$ cat src/rtl/uart_pkg.sv
// uart_pkg: types and constants shared by the UART receive path.
//   uart_rx_entry_t  - one FIFO entry {brk, parity, data[8:0]}
//   rx_cap_state_e   - capture FSM state of uart_rx_fifo
//   Parity*          - parity-mode encodings shared with the receiver
package uart_pkg;

  localparam logic [1:0] ParitySpace = 2'b00;
  localparam logic [1:0] ParityOdd   = 2'b01;
  localparam logic [1:0] ParityEven  = 2'b10;
  localparam logic [1:0] ParityMark  = 2'b11;

  // 'break' is a keyword, so the break flag is stored as brk.
  typedef struct packed {
    logic       brk;
    logic       parity;
    logic [8:0] data;
  } uart_rx_entry_t;

  typedef enum logic [1:0] {
    StIdle,
    StAck,
    StGuard
  } rx_cap_state_e;

endpackage

$ cat src/rtl/sync_fifo_ram.sv
// sync_fifo_ram: FIFO storage array, one synchronous write port and one
// asynchronous read port. Contents are not reset.
//   i_clk      clock
//   i_wr_en    write strobe
//   i_wr_addr  write address
//   i_wr_data  write data
//   i_rd_addr  read address
//   o_rd_data  read data (combinational)
module sync_fifo_ram #(
  parameter int unsigned AddrWidth = 4,
  parameter int unsigned Width     = 11
) (
  input  logic                 i_clk,
  input  logic                 i_wr_en,
  input  logic [AddrWidth-1:0] i_wr_addr,
  input  logic [Width-1:0]     i_wr_data,
  input  logic [AddrWidth-1:0] i_rd_addr,
  output logic [Width-1:0]     o_rd_data
);

  logic [Width-1:0] r_mem [2**AddrWidth];

  always_ff @(posedge i_clk) begin
    if (i_wr_en) begin
      r_mem[i_wr_addr] <= i_wr_data;
    end
  end

  assign o_rd_data = r_mem[i_rd_addr];

endmodule

$ cat src/rtl/uart_rx_fifo.sv
// uart_rx_fifo: receive buffer behind the UART receiver. Drains each frame
// from the receiver holding register via a one-cycle rxReceiveReq ack and
// stores {brk, parity, data} in a 2^DEPTH_LOG2 first-word-fall-through FIFO.
// Optional idle timeout enabled by macro UART_RX_FIFO_TIMEOUT_EN.
//   clk, rstN                    clock, async active-low reset
//   rxData/rxDataReceived/...    receiver side; rxReceiveReq is the ack
//   readReq/readData/...         host read port, head always visible
//   full, count, levelIrq        fill status (levelIrq vs. level threshold)
//   overflowSticky/clearOverflow lost-frame flag and its clear
//   timeoutIrq                   idle timeout (macro builds only)
module uart_rx_fifo
  import uart_pkg::*;
#(
  parameter int unsigned DEPTH_LOG2     = 4,
  parameter logic [15:0] TIMEOUT_CYCLES = 16'd4096
) (
  input  logic                clk,
  input  logic                rstN,
  input  logic [8:0]          rxData,
  input  logic                rxDataReceived,
  input  logic                rxParityError,
  input  logic                rxOverflow,
  input  logic                rxBreak,
  output logic                rxReceiveReq,
  input  logic                readReq,
  output logic [8:0]          readData,
  output logic                readParityError,
  output logic                readBreak,
  output logic                readValid,
  output logic                full,
  output logic [DEPTH_LOG2:0] count,
  input  logic [DEPTH_LOG2:0] level,
  output logic                levelIrq,
`ifdef UART_RX_FIFO_TIMEOUT_EN
  output logic                timeoutIrq,
`endif
  output logic                overflowSticky,
  input  logic                clearOverflow
);

  localparam int unsigned PtrW = DEPTH_LOG2 + 1;

  if (DEPTH_LOG2 < 1 || DEPTH_LOG2 > 8) begin : g_bad_depth
    $error("uart_rx_fifo: DEPTH_LOG2 must be in 1..8");
  end
  if (TIMEOUT_CYCLES == 16'd0) begin : g_bad_timeout
    $error("uart_rx_fifo: TIMEOUT_CYCLES must be non-zero");
  end

  // Capture FSM
  rx_cap_state_e r_state, w_state_d;
  logic          w_capture;

  always_ff @(posedge clk or negedge rstN) begin
    if (!rstN) r_state <= StIdle;
    else       r_state <= w_state_d;
  end

  always_comb begin
    w_state_d = r_state;
    unique case (r_state)
      StIdle:  if (rxDataReceived || rxBreak) w_state_d = StAck;
      StAck:   w_state_d = StGuard;
      // Receiver drops its flags at the ack edge; skip one cycle of stale inputs.
      StGuard: w_state_d = StIdle;
      default: w_state_d = StIdle;
    endcase
  end

  always_comb begin
    w_capture    = 1'b0;
    rxReceiveReq = 1'b0;
    unique case (r_state)
      StIdle:  w_capture    = rxDataReceived || rxBreak;
      StAck:   rxReceiveReq = 1'b1;
      default: ;
    endcase
  end

  // Break without a data word becomes a break-only entry with zero data.
  uart_rx_entry_t w_entry;
  always_comb begin
    w_entry = '0;
    if (rxDataReceived) begin
      w_entry.brk    = rxBreak;
      w_entry.parity = rxParityError;
      w_entry.data   = rxData;
    end else begin
      w_entry.brk = 1'b1;
    end
  end

  // Pointers carry a wrap bit above the address.
  logic [PtrW-1:0] r_wr_ptr, r_rd_ptr, w_wr_ptr_d, w_rd_ptr_d, w_count_d;
  logic            w_empty, w_full, w_full_d, w_push, w_pop, w_drop;
  logic            r_full, r_level_irq, r_ovf;

  assign w_empty = (r_wr_ptr == r_rd_ptr);
  assign w_full  = (r_wr_ptr[DEPTH_LOG2-1:0] == r_rd_ptr[DEPTH_LOG2-1:0]) &&
                   (r_wr_ptr[DEPTH_LOG2] != r_rd_ptr[DEPTH_LOG2]);
  assign w_pop   = readReq && !w_empty;
  // A same-cycle pop frees the slot, so a push into a full FIFO still lands.
  assign w_push  = w_capture && (!w_full || w_pop);
  assign w_drop  = w_capture && !w_push;

  assign w_wr_ptr_d = r_wr_ptr + PtrW'(w_push);
  assign w_rd_ptr_d = r_rd_ptr + PtrW'(w_pop);
  assign w_count_d  = w_wr_ptr_d - w_rd_ptr_d;
  assign w_full_d   = (w_wr_ptr_d[DEPTH_LOG2-1:0] == w_rd_ptr_d[DEPTH_LOG2-1:0]) &&
                      (w_wr_ptr_d[DEPTH_LOG2] != w_rd_ptr_d[DEPTH_LOG2]);

  always_ff @(posedge clk or negedge rstN) begin
    if (!rstN) begin
      r_wr_ptr    <= '0;
      r_rd_ptr    <= '0;
      r_full      <= 1'b0;
      r_level_irq <= 1'b0;
      r_ovf       <= 1'b0;
    end else begin
      r_wr_ptr    <= w_wr_ptr_d;
      r_rd_ptr    <= w_rd_ptr_d;
      r_full      <= w_full_d;
      r_level_irq <= (w_count_d >= level) && (level != '0);
      // Set wins over clear.
      r_ovf       <= w_drop || rxOverflow || (r_ovf && !clearOverflow);
    end
  end

  logic [$bits(uart_rx_entry_t)-1:0] w_head_raw;
  uart_rx_entry_t                    w_head;

  sync_fifo_ram #(
    .AddrWidth (DEPTH_LOG2),
    .Width     ($bits(uart_rx_entry_t))
  ) u_ram (
    .i_clk     (clk),
    .i_wr_en   (w_push),
    .i_wr_addr (r_wr_ptr[DEPTH_LOG2-1:0]),
    .i_wr_data (w_entry),
    .i_rd_addr (r_rd_ptr[DEPTH_LOG2-1:0]),
    .o_rd_data (w_head_raw)
  );

  // Mask the unreset array so the read port shows zero while empty.
  assign w_head          = w_empty ? '0 : uart_rx_entry_t'(w_head_raw);
  assign readData        = w_head.data;
  assign readParityError = w_head.parity;
  assign readBreak       = w_head.brk;
  assign readValid       = !w_empty;
  assign full            = r_full;
  assign count           = r_wr_ptr - r_rd_ptr;
  assign levelIrq        = r_level_irq;
  assign overflowSticky  = r_ovf;

`ifdef UART_RX_FIFO_TIMEOUT_EN
  logic [15:0] r_idle_cnt;
  logic        r_timeout_irq;

  always_ff @(posedge clk or negedge rstN) begin
    if (!rstN) begin
      r_idle_cnt    <= '0;
      r_timeout_irq <= 1'b0;
    end else if (w_push || w_pop || w_empty) begin
      r_idle_cnt    <= '0;
      r_timeout_irq <= 1'b0;
    end else if (r_idle_cnt != TIMEOUT_CYCLES) begin
      r_idle_cnt <= r_idle_cnt + 16'd1;
      if (r_idle_cnt + 16'd1 == TIMEOUT_CYCLES) r_timeout_irq <= 1'b1;
    end
  end

  assign timeoutIrq = r_timeout_irq;
`endif

endmodule

$ cat config.mk
export PLATFORM = ihp-sg13g2
export DESIGN_NAME = uart_rx_fifo
export DESIGN_NICKNAME = d
export VERILOG_FILES = /design/src/rtl/uart_pkg.sv /design/src/rtl/sync_fifo_ram.sv /design/src/rtl/uart_rx_fifo.sv
export SDC_FILE = /design/constraint.sdc
export NUM_CORES = 1
export LEC_CHECK = 0
export BUFFER_PORTS_ARGS = -buffer_cell sg13g2_buf_2
export CAP_MARGIN = 25
export CORE_MARGIN = 24
export CORE_UTILIZATION = 65
export DETAILED_ROUTE_END_ITERATION = 7
export HOLD_SLACK_MARGIN = 0.1
export PLACE_DENSITY = 0.87
export RECOVER_POWER = 50
export SLEW_MARGIN = 5
export SYNTH_ARGS = -nofsm -noshare
export SYNTH_HDL_FRONTEND = slang
export SYNTH_SLANG_ARGS = --single-unit
$ cat constraint.sdc
create_clock -name clk -period 2.8 [get_ports clk]
set_input_delay 0.14 -clock clk [delete_from_list [all_inputs] [get_ports clk]]
set_output_delay 0.14 -clock clk [all_outputs]
set_load 0.01 [all_outputs]
==> metrics.txt, run 1 <==
Die Wd=210 um; Syn Inst Count=829; Rel. slew slack=0.801; Worst-Skew Late Latency=380 ps; vias in the first global route=7,297; Clk pin slew, worst setup/hold paths=30 ps; CP max stage cell=dlygate4sd3_1; Worst EP required=3050 ps; cts repair resizes=0; area leader, netlist=dfrbpq_1; CP startpoint kind=flip-flop; CTS sink count=191; post-DP HPWL=23,700 um; initial antenna violation count=0; synth warn=1; setup clock skew after layout=12.1 ps; WL/cell=30.4 um; final WL=33,800 um; RSZ-0062 raised after global routing=false; via count=7,230; proportion of layout cells with a drive suffix above 1=0.0800; Slew Limit Fails=0; # diodes=0; Avg Inst Size Synth=20.6 sq um; drc violations=0; outcome=finished with violations; CP Max Fanout=8; peak supply drop=0.00936 V; Initial Utilization=0.666; top cell type's share of synthesized area=0.547; PwrDens=584 nW/um^2; first-pass GRT wire length=51,600 um; cell leakage power=0.491 uW; max-fanout violation count=1; pin count of the biggest net entering global routing=17; Worst Tran Pin Value=500 ps; CTS tree=built; CP Class=flip-flop to flip-flop; count leader, synth=dfrbpq_1; Layout area overhead=19.7%; Min Clock Period, post-route=2640 ps; deepest level of the CTS H-tree=5; Tightest Hold Check Type=input port to flip-flop; Via density=6.50; most frequent cells after synthesis=dfrbpq_1, nand2_1, o21ai_1, buf_1, mux2_1; TritonCTS Buffers=49; endpoints failing hold=0; fin nets=1,136; die height=210 um; worst-path cell chain=xnor2_1 > and4_1 > buf_1 > mux2_1 > a22oi_1 > nand3_1 > a21oi_1 > or3_1 > nand3_1 > a21oi_2 > a21oi_1 > mux2_1 > dlygate4sd3_1; Seq/Total Area, Yosys=0.547; Final Cycle Share=0.944; Max Cap Violations=0; Bufs on Longest Clock Path=3; Place WS=621 ps; Antenna Nets Post-Route=0; GRT Resource Usage Total=0.101; grt ovf=0; setup TNS=0 ps; fmax=378 MHz; top-level port count=43; failing checks=fanout limit; Setup crit end kind=flip-flop; Root Buffer=buf_8; final setup violation count=0; num rows=42; fin worst setup slack=155 ps; Crit path largest cell delay=380 ps; area of the mapped netlist=17,100 sq um; synthesized flop and latch total=191; Detailed Routing Iterations Pass 1=5; count of input and output buffers=42; top_reg_cell synth=dfrbpq_1; Critical Path AT=2900 ps; Cell variety after synth=35; die area=44,200 sq um; Core Region=25,700 sq um; Placer Congestion=0.517; top post-synthesis cells by area=dfrbpq_1, mux4_1, mux2_1; Detailed Route Iter0 Violations=457; Tap Count=0
[final timing paths]
path	startpoint	endpoint	slack, ps	depth (start not counted)
worst max register to register	r_rd_ptr[3]	levelIrq	160	13
worst max-delay path	r_rd_ptr[3]	levelIrq	160	13
worst min register to register	r_state[1]	r_state[1]	280	1
min in group asynchronous	rstN	overflowSticky	470	2
max in group asynchronous	rstN	r_rd_ptr[2]	2000	3
worst min-delay path	readReq	overflowSticky	140	4
[final cells by class]
class | count | area (sq um)
flip-flops and latches | 191 | 9360
tie cells | 176 | 1280
inverters | 13 | 70.8
clock inverters | 1 | 5.44
clock buffers | 49 | 1500
multi-input cells | 546 | 7060
repair buffers | 137 | 1200
fillers | 892 | 5210
[flip-flops by register name, summed over array words and instances, names as in the netlist]
signal          cells
r_rd_ptr            5
full                1
r_wr_ptr            5
r_state             2
overflowSticky      1
u_ram.r_mem       176
levelIrq            1
[cell families after synthesis]
group,synth area share
AO/OA/AOI/OAI,0.0899
XOR/XNOR,0.0204
buffers and inverters,0.0396
flip-flops,0.547
multiplexers,0.189
other,0.000424
AND/OR/NAND/NOR,0.113
[repair_timing]
action | CTS | global route
endpoints found under the setup margin | 0 | 1
setup buffers | 0 | 2
hold endpoints to repair | 42 | 0
hold buffers | 16 | 0
[cell usage in the layout, fill, tap and decap left out, types with 10 or more instances in the layout]
| cell type | n |
|---|---|
| mux2_1 | 63 |
| dlygate4sd3_1 | 16 |
| nor2b_1 | 10 |
| a21oi_1 | 27 |
| buf_8 | 33 |
| and2_1 | 21 |
| buf_1 | 86 |
| tiehi | 176 |
| xnor2_1 | 17 |
| o21ai_1 | 122 |
| nor2_1 | 18 |
| dfrbpq_1 | 191 |
| nand2_1 | 147 |
| nand3_1 | 13 |
| buf_2 | 35 |
| inv_1 | 14 |
| buf_16 | 16 |
| mux4_1 | 55 |
[critical path: cells and delay by family, from the launching register on]
kind / cells / cell delay, ps
compound gates: 4 / 450
xor+xnor: 1 / 200
flops: 1 / 250
buf+inv: 2 / 570
mux: 2 / 340
simple gates: 4 / 720
[through the flow]
step	hold slack (ps)	instances	utilization	instance area (sq um)	power (uW)
2_1_floorplan	237	1004	-	18400	8320
3_3_place_gp	263	1045	0.729	18700	9150
3_5_place_dp	268	1045	0.729	18700	9280
4_1_cts	110	1111	0.798	20500	11900
5_1_grt	126	1113	0.797	20500	12400
6_report	137	1113	0.797	20500	12000
[power by group]
group	internal, uW	total, uW	switching [uW]
clock	1700	2540	847
sequential	5190	5610	424
combinational	1990	3810	1810
[layer usage]
metal	vias to the layer above	wire length [um]	global-route usage
Metal5	-	7	0
Metal4	4	1810	0.00226
Metal3	285	13500	0.144
Metal2	3429	18500	0.272
Metal1	3512	-	-
Note: power is estimated with default switching activity, not from simulation.
==> run 2, diff against run 1 <==
Settings changed: CORE_UTILIZATION 65 to 67, CTS_BUF_LIST set to sg13g2_buf_4 sg13g2_buf_8, PLACE_DENSITY 0.87 to 0.9.
==> metrics.txt, run 2 (same netlist as run 1, synthesis figures left out) <==
outcome=finished with violations; failing checks=fanout limit; die height=208 um (-1.2%); final setup violation count=0 (unchanged); # diodes=0 (unchanged); multi-input logic area=7050 sq um (-0.13%); die area=43,200 sq um (-2.3%); Largest regs=u_ram.r_mem x176, r_rd_ptr x5, r_wr_ptr x5; proportion of layout cells with a drive suffix above 1=0.0803 (+0.000361); RSZ-0062 raised after global routing=false; Seq pwr share=0.490 (+0.021); Worst Tran Pin Value=876 ps (+376 ps); PwrDens=570 nW/um^2 (-2.5%); cts repair resizes=0 (unchanged); fmax=409 MHz (+8.1%); most frequent cells in the layout=dfrbpq_1, tiehi, nand2_1, o21ai_1, buf_1; Place WS=623 ps (+1.90 ps); num rows=41 (-2.4%); vias in the first global route=7,343 (+0.63%); cell leakage power=0.446 uW (-9.0%); TritonCTS Buffers=49 (unchanged); post-DP HPWL=23,600 um (-0.42%); Worst-Skew Late Latency=310 ps (-70 ps); Via density=6.51 (+0.23%); internal power=8420 uW (-5.1%); Tot Pwr=11,400 uW (-4.4%); Setup crit end kind=output port; fin worst setup slack=354 ps (+199 ps); Largest register FFs=176 (unchanged); Slew Limit Fails=0 (unchanged); count of input and output buffers=42 (unchanged); Top reg by flops=u_ram.r_mem; Sw Share=0.263 (+0.00553); grt ovf=0 (unchanged); Max Cap Violations=0 (unchanged); drc violations=0 (unchanged); net load switching power=3010 uW (-2.4%); CP Max Fanout=8 (unchanged); Detailed Routing Iterations Pass 1=5 (unchanged); setup TNS=0 ps (unchanged); register area=9360 sq um (unchanged); Die Wd=208 um (-1.2%); max-fanout violation count=1 (unchanged); pin count of the biggest net entering global routing=17 (unchanged); Critical Path AT=2310 ps (-590 ps); Worst EP required=2660 ps (-390 ps); final core utilization=0.813 (+0.0156); Tightest Hold Check Type=input port to flip-flop; fin nets=1,131 (-0.44%); setup clock skew after layout=7.44 ps (-4.66 ps); Clk pin slew, worst setup/hold paths=30 ps (about the same); CP Class=flip-flop to output port; clock share of power=0.180 (-0.033); final hold slack=131 ps (-6.28 ps); Layout area overhead=17.4%; combinational share of power=0.330 (+0.012); endpoints failing hold=0 (unchanged); Rel. slew slack=0.651 (-0.150); peak supply drop=0.00919 V (-1.9%); CTS tree=built; WL/cell=30.7 um (+0.79%); deepest level of the CTS H-tree=5 (unchanged); CTS sink count=191 (unchanged); Placer Congestion=0.484 (-6.5%); final WL=34,000 um (+0.33%); top-level port count=43 (unchanged); Detailed Route Iter0 Violations=560 (+23%); first-pass GRT wire length=52,300 um (+1.3%); via count=7,214 (-0.22%); Tap Count=0 (unchanged); Antenna Nets Post-Route=0 (unchanged); GRT Resource Usage Total=0.106 (+0.00532); Initial Utilization=0.693 (+0.0265); fillcell total=803 (-10%); Bufs on Longest Clock Path=3 (unchanged); Final Cycle Share=0.873 (-0.0711); most common cell after layout, fill and taps aside=dfrbpq_1; CP startpoint kind=flip-flop; Min Clock Period, post-route=2450 ps (-199 ps); Root Buffer=buf_8; Core Region=24,700 sq um (-3.8%); initial antenna violation count=0 (unchanged)
[run 2: cell type report]
type                    instances  area share
repair buffers                132      0.0578
clock inverters                 1    0.000271
flip-flops and latches        191       0.466
multi-input cells             546       0.351
inverters                      13     0.00352
clock buffers                  49      0.0576
tie cells                     176      0.0636
[run 2: final timing paths]
kind | start | to | slack, ps | cells after the start
worst min register to register | u_ram.r_mem[2][9] | u_ram.r_mem[2][9] | 280 | 2
min in group asynchronous | rstN | r_rd_ptr[4] | 560 | 2
worst max register to register | r_rd_ptr[2] | levelIrq | 420 | 11
worst min-delay path | level[1] | levelIrq | 130 | 4
max in group asynchronous | rstN | r_wr_ptr[0] | 1960 | 3
worst max-delay path | r_rd_ptr[0] | readParityError | 350 | 7
[run 2: timing repair]
item,in CTS,in global routing
setup buffers,0,0
hold buffers,14,1
endpoints found under the hold margin,31,1
[run 2: power by group through the flow]
stage	clock (uW)	combinational [uW]	sequential, uW
after global placement	0	3570	5570
after detailed placement	0	3660	5620
after floorplan	0	2870	5450
after global routing	2170	4020	5680
after CTS	2050	3740	5600
final	2050	3770	5610
[run 2: routing by layer]
metal	vias up	track usage	wire, um
Metal4	7	0.00742	2080
Metal1	3496	-	-
Metal5	-	0	30
Metal2	3406	0.273	17900
Metal3	305	0.158	14000
[run 2: per-stage QoR]
| stage | instances | instance area, sq um |
|---|---|---|
| floorplan | 1004 | 18400 |
| global placement | 1043 | 18700 |
| detailed placement | 1043 | 18700 |
| CTS | 1107 | 20100 |
| global route | 1108 | 20100 |
| finish | 1108 | 20100 |
[run 2: worst max-delay path, stage by stage (launching register included)]
cell and delay, ps:
dfrbpq_1 250, buf_1 260, buf_1 370, buf_1 410
mux4_1 330, mux4_1 200, and2_1 90, buf_2 90
==> run 3, diff against run 2 <==
Settings changed: PLACE_DENSITY 0.9 to not set, PLACE_DENSITY_LB_ADDON set to 0.3, SLEW_MARGIN 5 to not set.
==> metrics.txt, run 3 (same netlist as run 1, synthesis figures left out) <==
Placer Congestion=0.495 (+2.3%); Root Buffer=buf_8; WL/cell=29.8 um (-2.8%); Metal3 wire len=13,600 um (-2.7%); Crit path largest cell delay=680 ps (+270 ps); Post-CTS Setup Inserts=0 (unchanged); PwrDens=566 nW/um^2 (-0.67%); net load switching power=2920 uW (-2.9%); Seq pwr share=0.495 (+0.005); CP Max Fanout=8 (unchanged); CP startpoint kind=flip-flop; setup clock skew after layout=6.02 ps (-1.42 ps); proportion of layout cells with a drive suffix above 1=0.0733 (-0.00702); Core Region=24,700 sq um (unchanged); CTS tree=built; Detailed Route Iter0 Violations=479 (-14%); final hold slack=125 ps (-5.27 ps); combinational share of power=0.324 (-0.006); top-level port count=43 (unchanged); Slew Limit Fails=0 (unchanged); clock share of power=0.181 (about the same); max-fanout violation count=1 (unchanged); count of input and output buffers=42 (unchanged); first-pass GRT wire length=50,600 um (-3.2%); Largest regs=u_ram.r_mem x176, r_rd_ptr x5, r_wr_ptr x5; Bufs on Longest Clock Path=3 (unchanged); endpoints failing hold=0 (unchanged); Via density=6.40 (-1.7%); register area=9360 sq um (unchanged); multi-input logic area=7050 sq um (about the same); GRT Resource Usage Total=0.103 (-0.00347); cell leakage power=0.442 uW (-0.96%); final setup violation count=0 (unchanged); drc violations=0 (unchanged); DRT Metal2 WL=17,300 um (-2.9%); cell count of the worst reg-to-reg path=12 (+1); reg-to-reg critical path startpoint=r_rd_ptr[1]; vias in the first global route=7,264 (-1.1%); # diodes=0 (unchanged); CP Class=flip-flop to flip-flop; cts repair resizes=0 (unchanged); Hold Crit Depth=3 (-1); CP max stage cell=nor3_1; worst reg-to-reg setup slack=310 ps (-110 ps); Critical Path AT=2680 ps (+370 ps); peak supply drop=0.00843 V (-8.3%); Rel. slew slack=0.657 (+0.00616); Worst-Skew Late Latency=310 ps (about the same); Tap Count=0 (unchanged); CTS Hold Buffers Added=13 (-1); Sw Share=0.258 (-0.00518); initial antenna violation count=0 (unchanged); top sig layer=Metal5; post-DP HPWL=23,400 um (-0.94%); Die Wd=208 um (unchanged); failing checks=fanout limit; fillcell total=844 (+5.1%); Detailed Routing Iterations Pass 1=5 (unchanged); CTS sink count=191 (unchanged); fin nets=1,128 (-0.27%); end of the worst register-to-register path=levelIrq; Min Clock Period, post-route=2490 ps (+46.7 ps); die height=208 um (unchanged); hold endpoint=u_ram.r_mem[10][6]; Layout area overhead=17.0%; grt ovf=0 (unchanged); deepest level of the CTS H-tree=5 (unchanged); Antenna Nets Post-Route=0 (unchanged); fmax=401 MHz (-1.9%); final WL=32,900 um (-3.0%); most frequent cells in the layout=dfrbpq_1, tiehi, nand2_1, o21ai_1, buf_1; most common cell after layout, fill and taps aside=dfrbpq_1; Top reg by flops=u_ram.r_mem; setup TNS=0 ps (unchanged); Metal4 wire length=1850 um (-11%); via count=7,074 (-1.9%); Worst EP required=2990 ps (+330 ps); num rows=41 (unchanged); internal power=8400 uW (-0.25%); outcome=finished with violations; pin count of the biggest net entering global routing=17 (unchanged); Clk pin slew, worst setup/hold paths=30 ps (about the same); Setup crit end kind=flip-flop; Initial Utilization=0.693 (unchanged); Largest register FFs=176 (unchanged); worst-path cell chain=xnor2_1 > and4_1 > buf_1 > a21oi_1 > nand2_1 > nor3_1 > a21oi_1 > nand3_1 > nand4_1 > xnor2_1 > a21oi_1 > mux2_1; TritonCTS Buffers=49 (unchanged); Tightest Hold Check Type=input port to flip-flop; Final Cycle Share=0.890 (+0.0167); Worst Tran Pin Value=860 ps (-15.4 ps); die area=43,200 sq um (unchanged); CP dominant cell by count=a21oi_1; RSZ-0062 raised after global routing=false; Max Cap Violations=0 (unchanged); worst hold start=rxData[6]
==> run 3: cell types whose count changed in the layout (fill, tap and decap cells not counted) <==
cell and change:
buf_2 -7, buf_1 +6, dlygate4sd3_1 -2, nor2_1 +1, nor2_2 -1
==> run 3: per-layer routing <==
layer   track usage  vias up
Metal1            -     3504
Metal2        0.265     3275
Metal3        0.153      282
Metal4      0.00443       13
Metal5     0.000897        -
==> run 3: through the flow <==
stage          area, sq um  total power, uW  worst slack, ps  instances  utilization
5_1_grt              20000            11800              194       1105        0.811
2_1_floorplan        18400             8320              876       1004            -
6_report             20000            11300              308       1105        0.811
3_3_place_gp         18700             9170              685       1042        0.757
4_1_cts              20100            11400              340       1105        0.813
3_5_place_dp         18700             9270              632       1042        0.757
==> run 3: critical path: cells and delay by family (launching register included) <==
| kind | cells | cell delay (ps) |
|---|---|---|
| buf+inv | 1 | 160 |
| flops | 1 | 270 |
| compound gates | 3 | 360 |
| xor+xnor | 2 | 280 |
| mux | 1 | 120 |
| simple gates | 5 | 1170 |
==> run 3: area by class of cell <==
cell class,instances,share of cell area
flip-flops and latches,191,0.467
clock buffers,49,0.0577
repair buffers,129,0.0554
inverters,13,0.00353
clock inverters,1,0.000272
multi-input cells,546,0.352
tie cells,176,0.0638
==> run 3: worst max-delay path by stage <==
stage	startpoint	end	slack (ps)	cells after the start
5_1_grt	r_rd_ptr[3]	levelIrq	190	12
4_1_cts	r_rd_ptr[2]	readData[6]	340	8
3_5_place_dp	r_rd_ptr[2]	levelIrq	630	12
3_3_place_gp	r_rd_ptr[2]	levelIrq	690	11
6_report	r_rd_ptr[1]	levelIrq	310	12
2_1_floorplan	r_rd_ptr[2]	levelIrq	880	14
==> run 3: power groups by stage <==
stage / Clock (uW) / Sequential [uW] / Combinational [uW]
after floorplan: 0 / 5450 / 2870
after global placement: 0 / 5590 / 3580
after detailed placement: 0 / 5620 / 3640
after CTS: 2050 / 5600 / 3700
after global routing: 2160 / 5680 / 3960
final: 2050 / 5610 / 3670
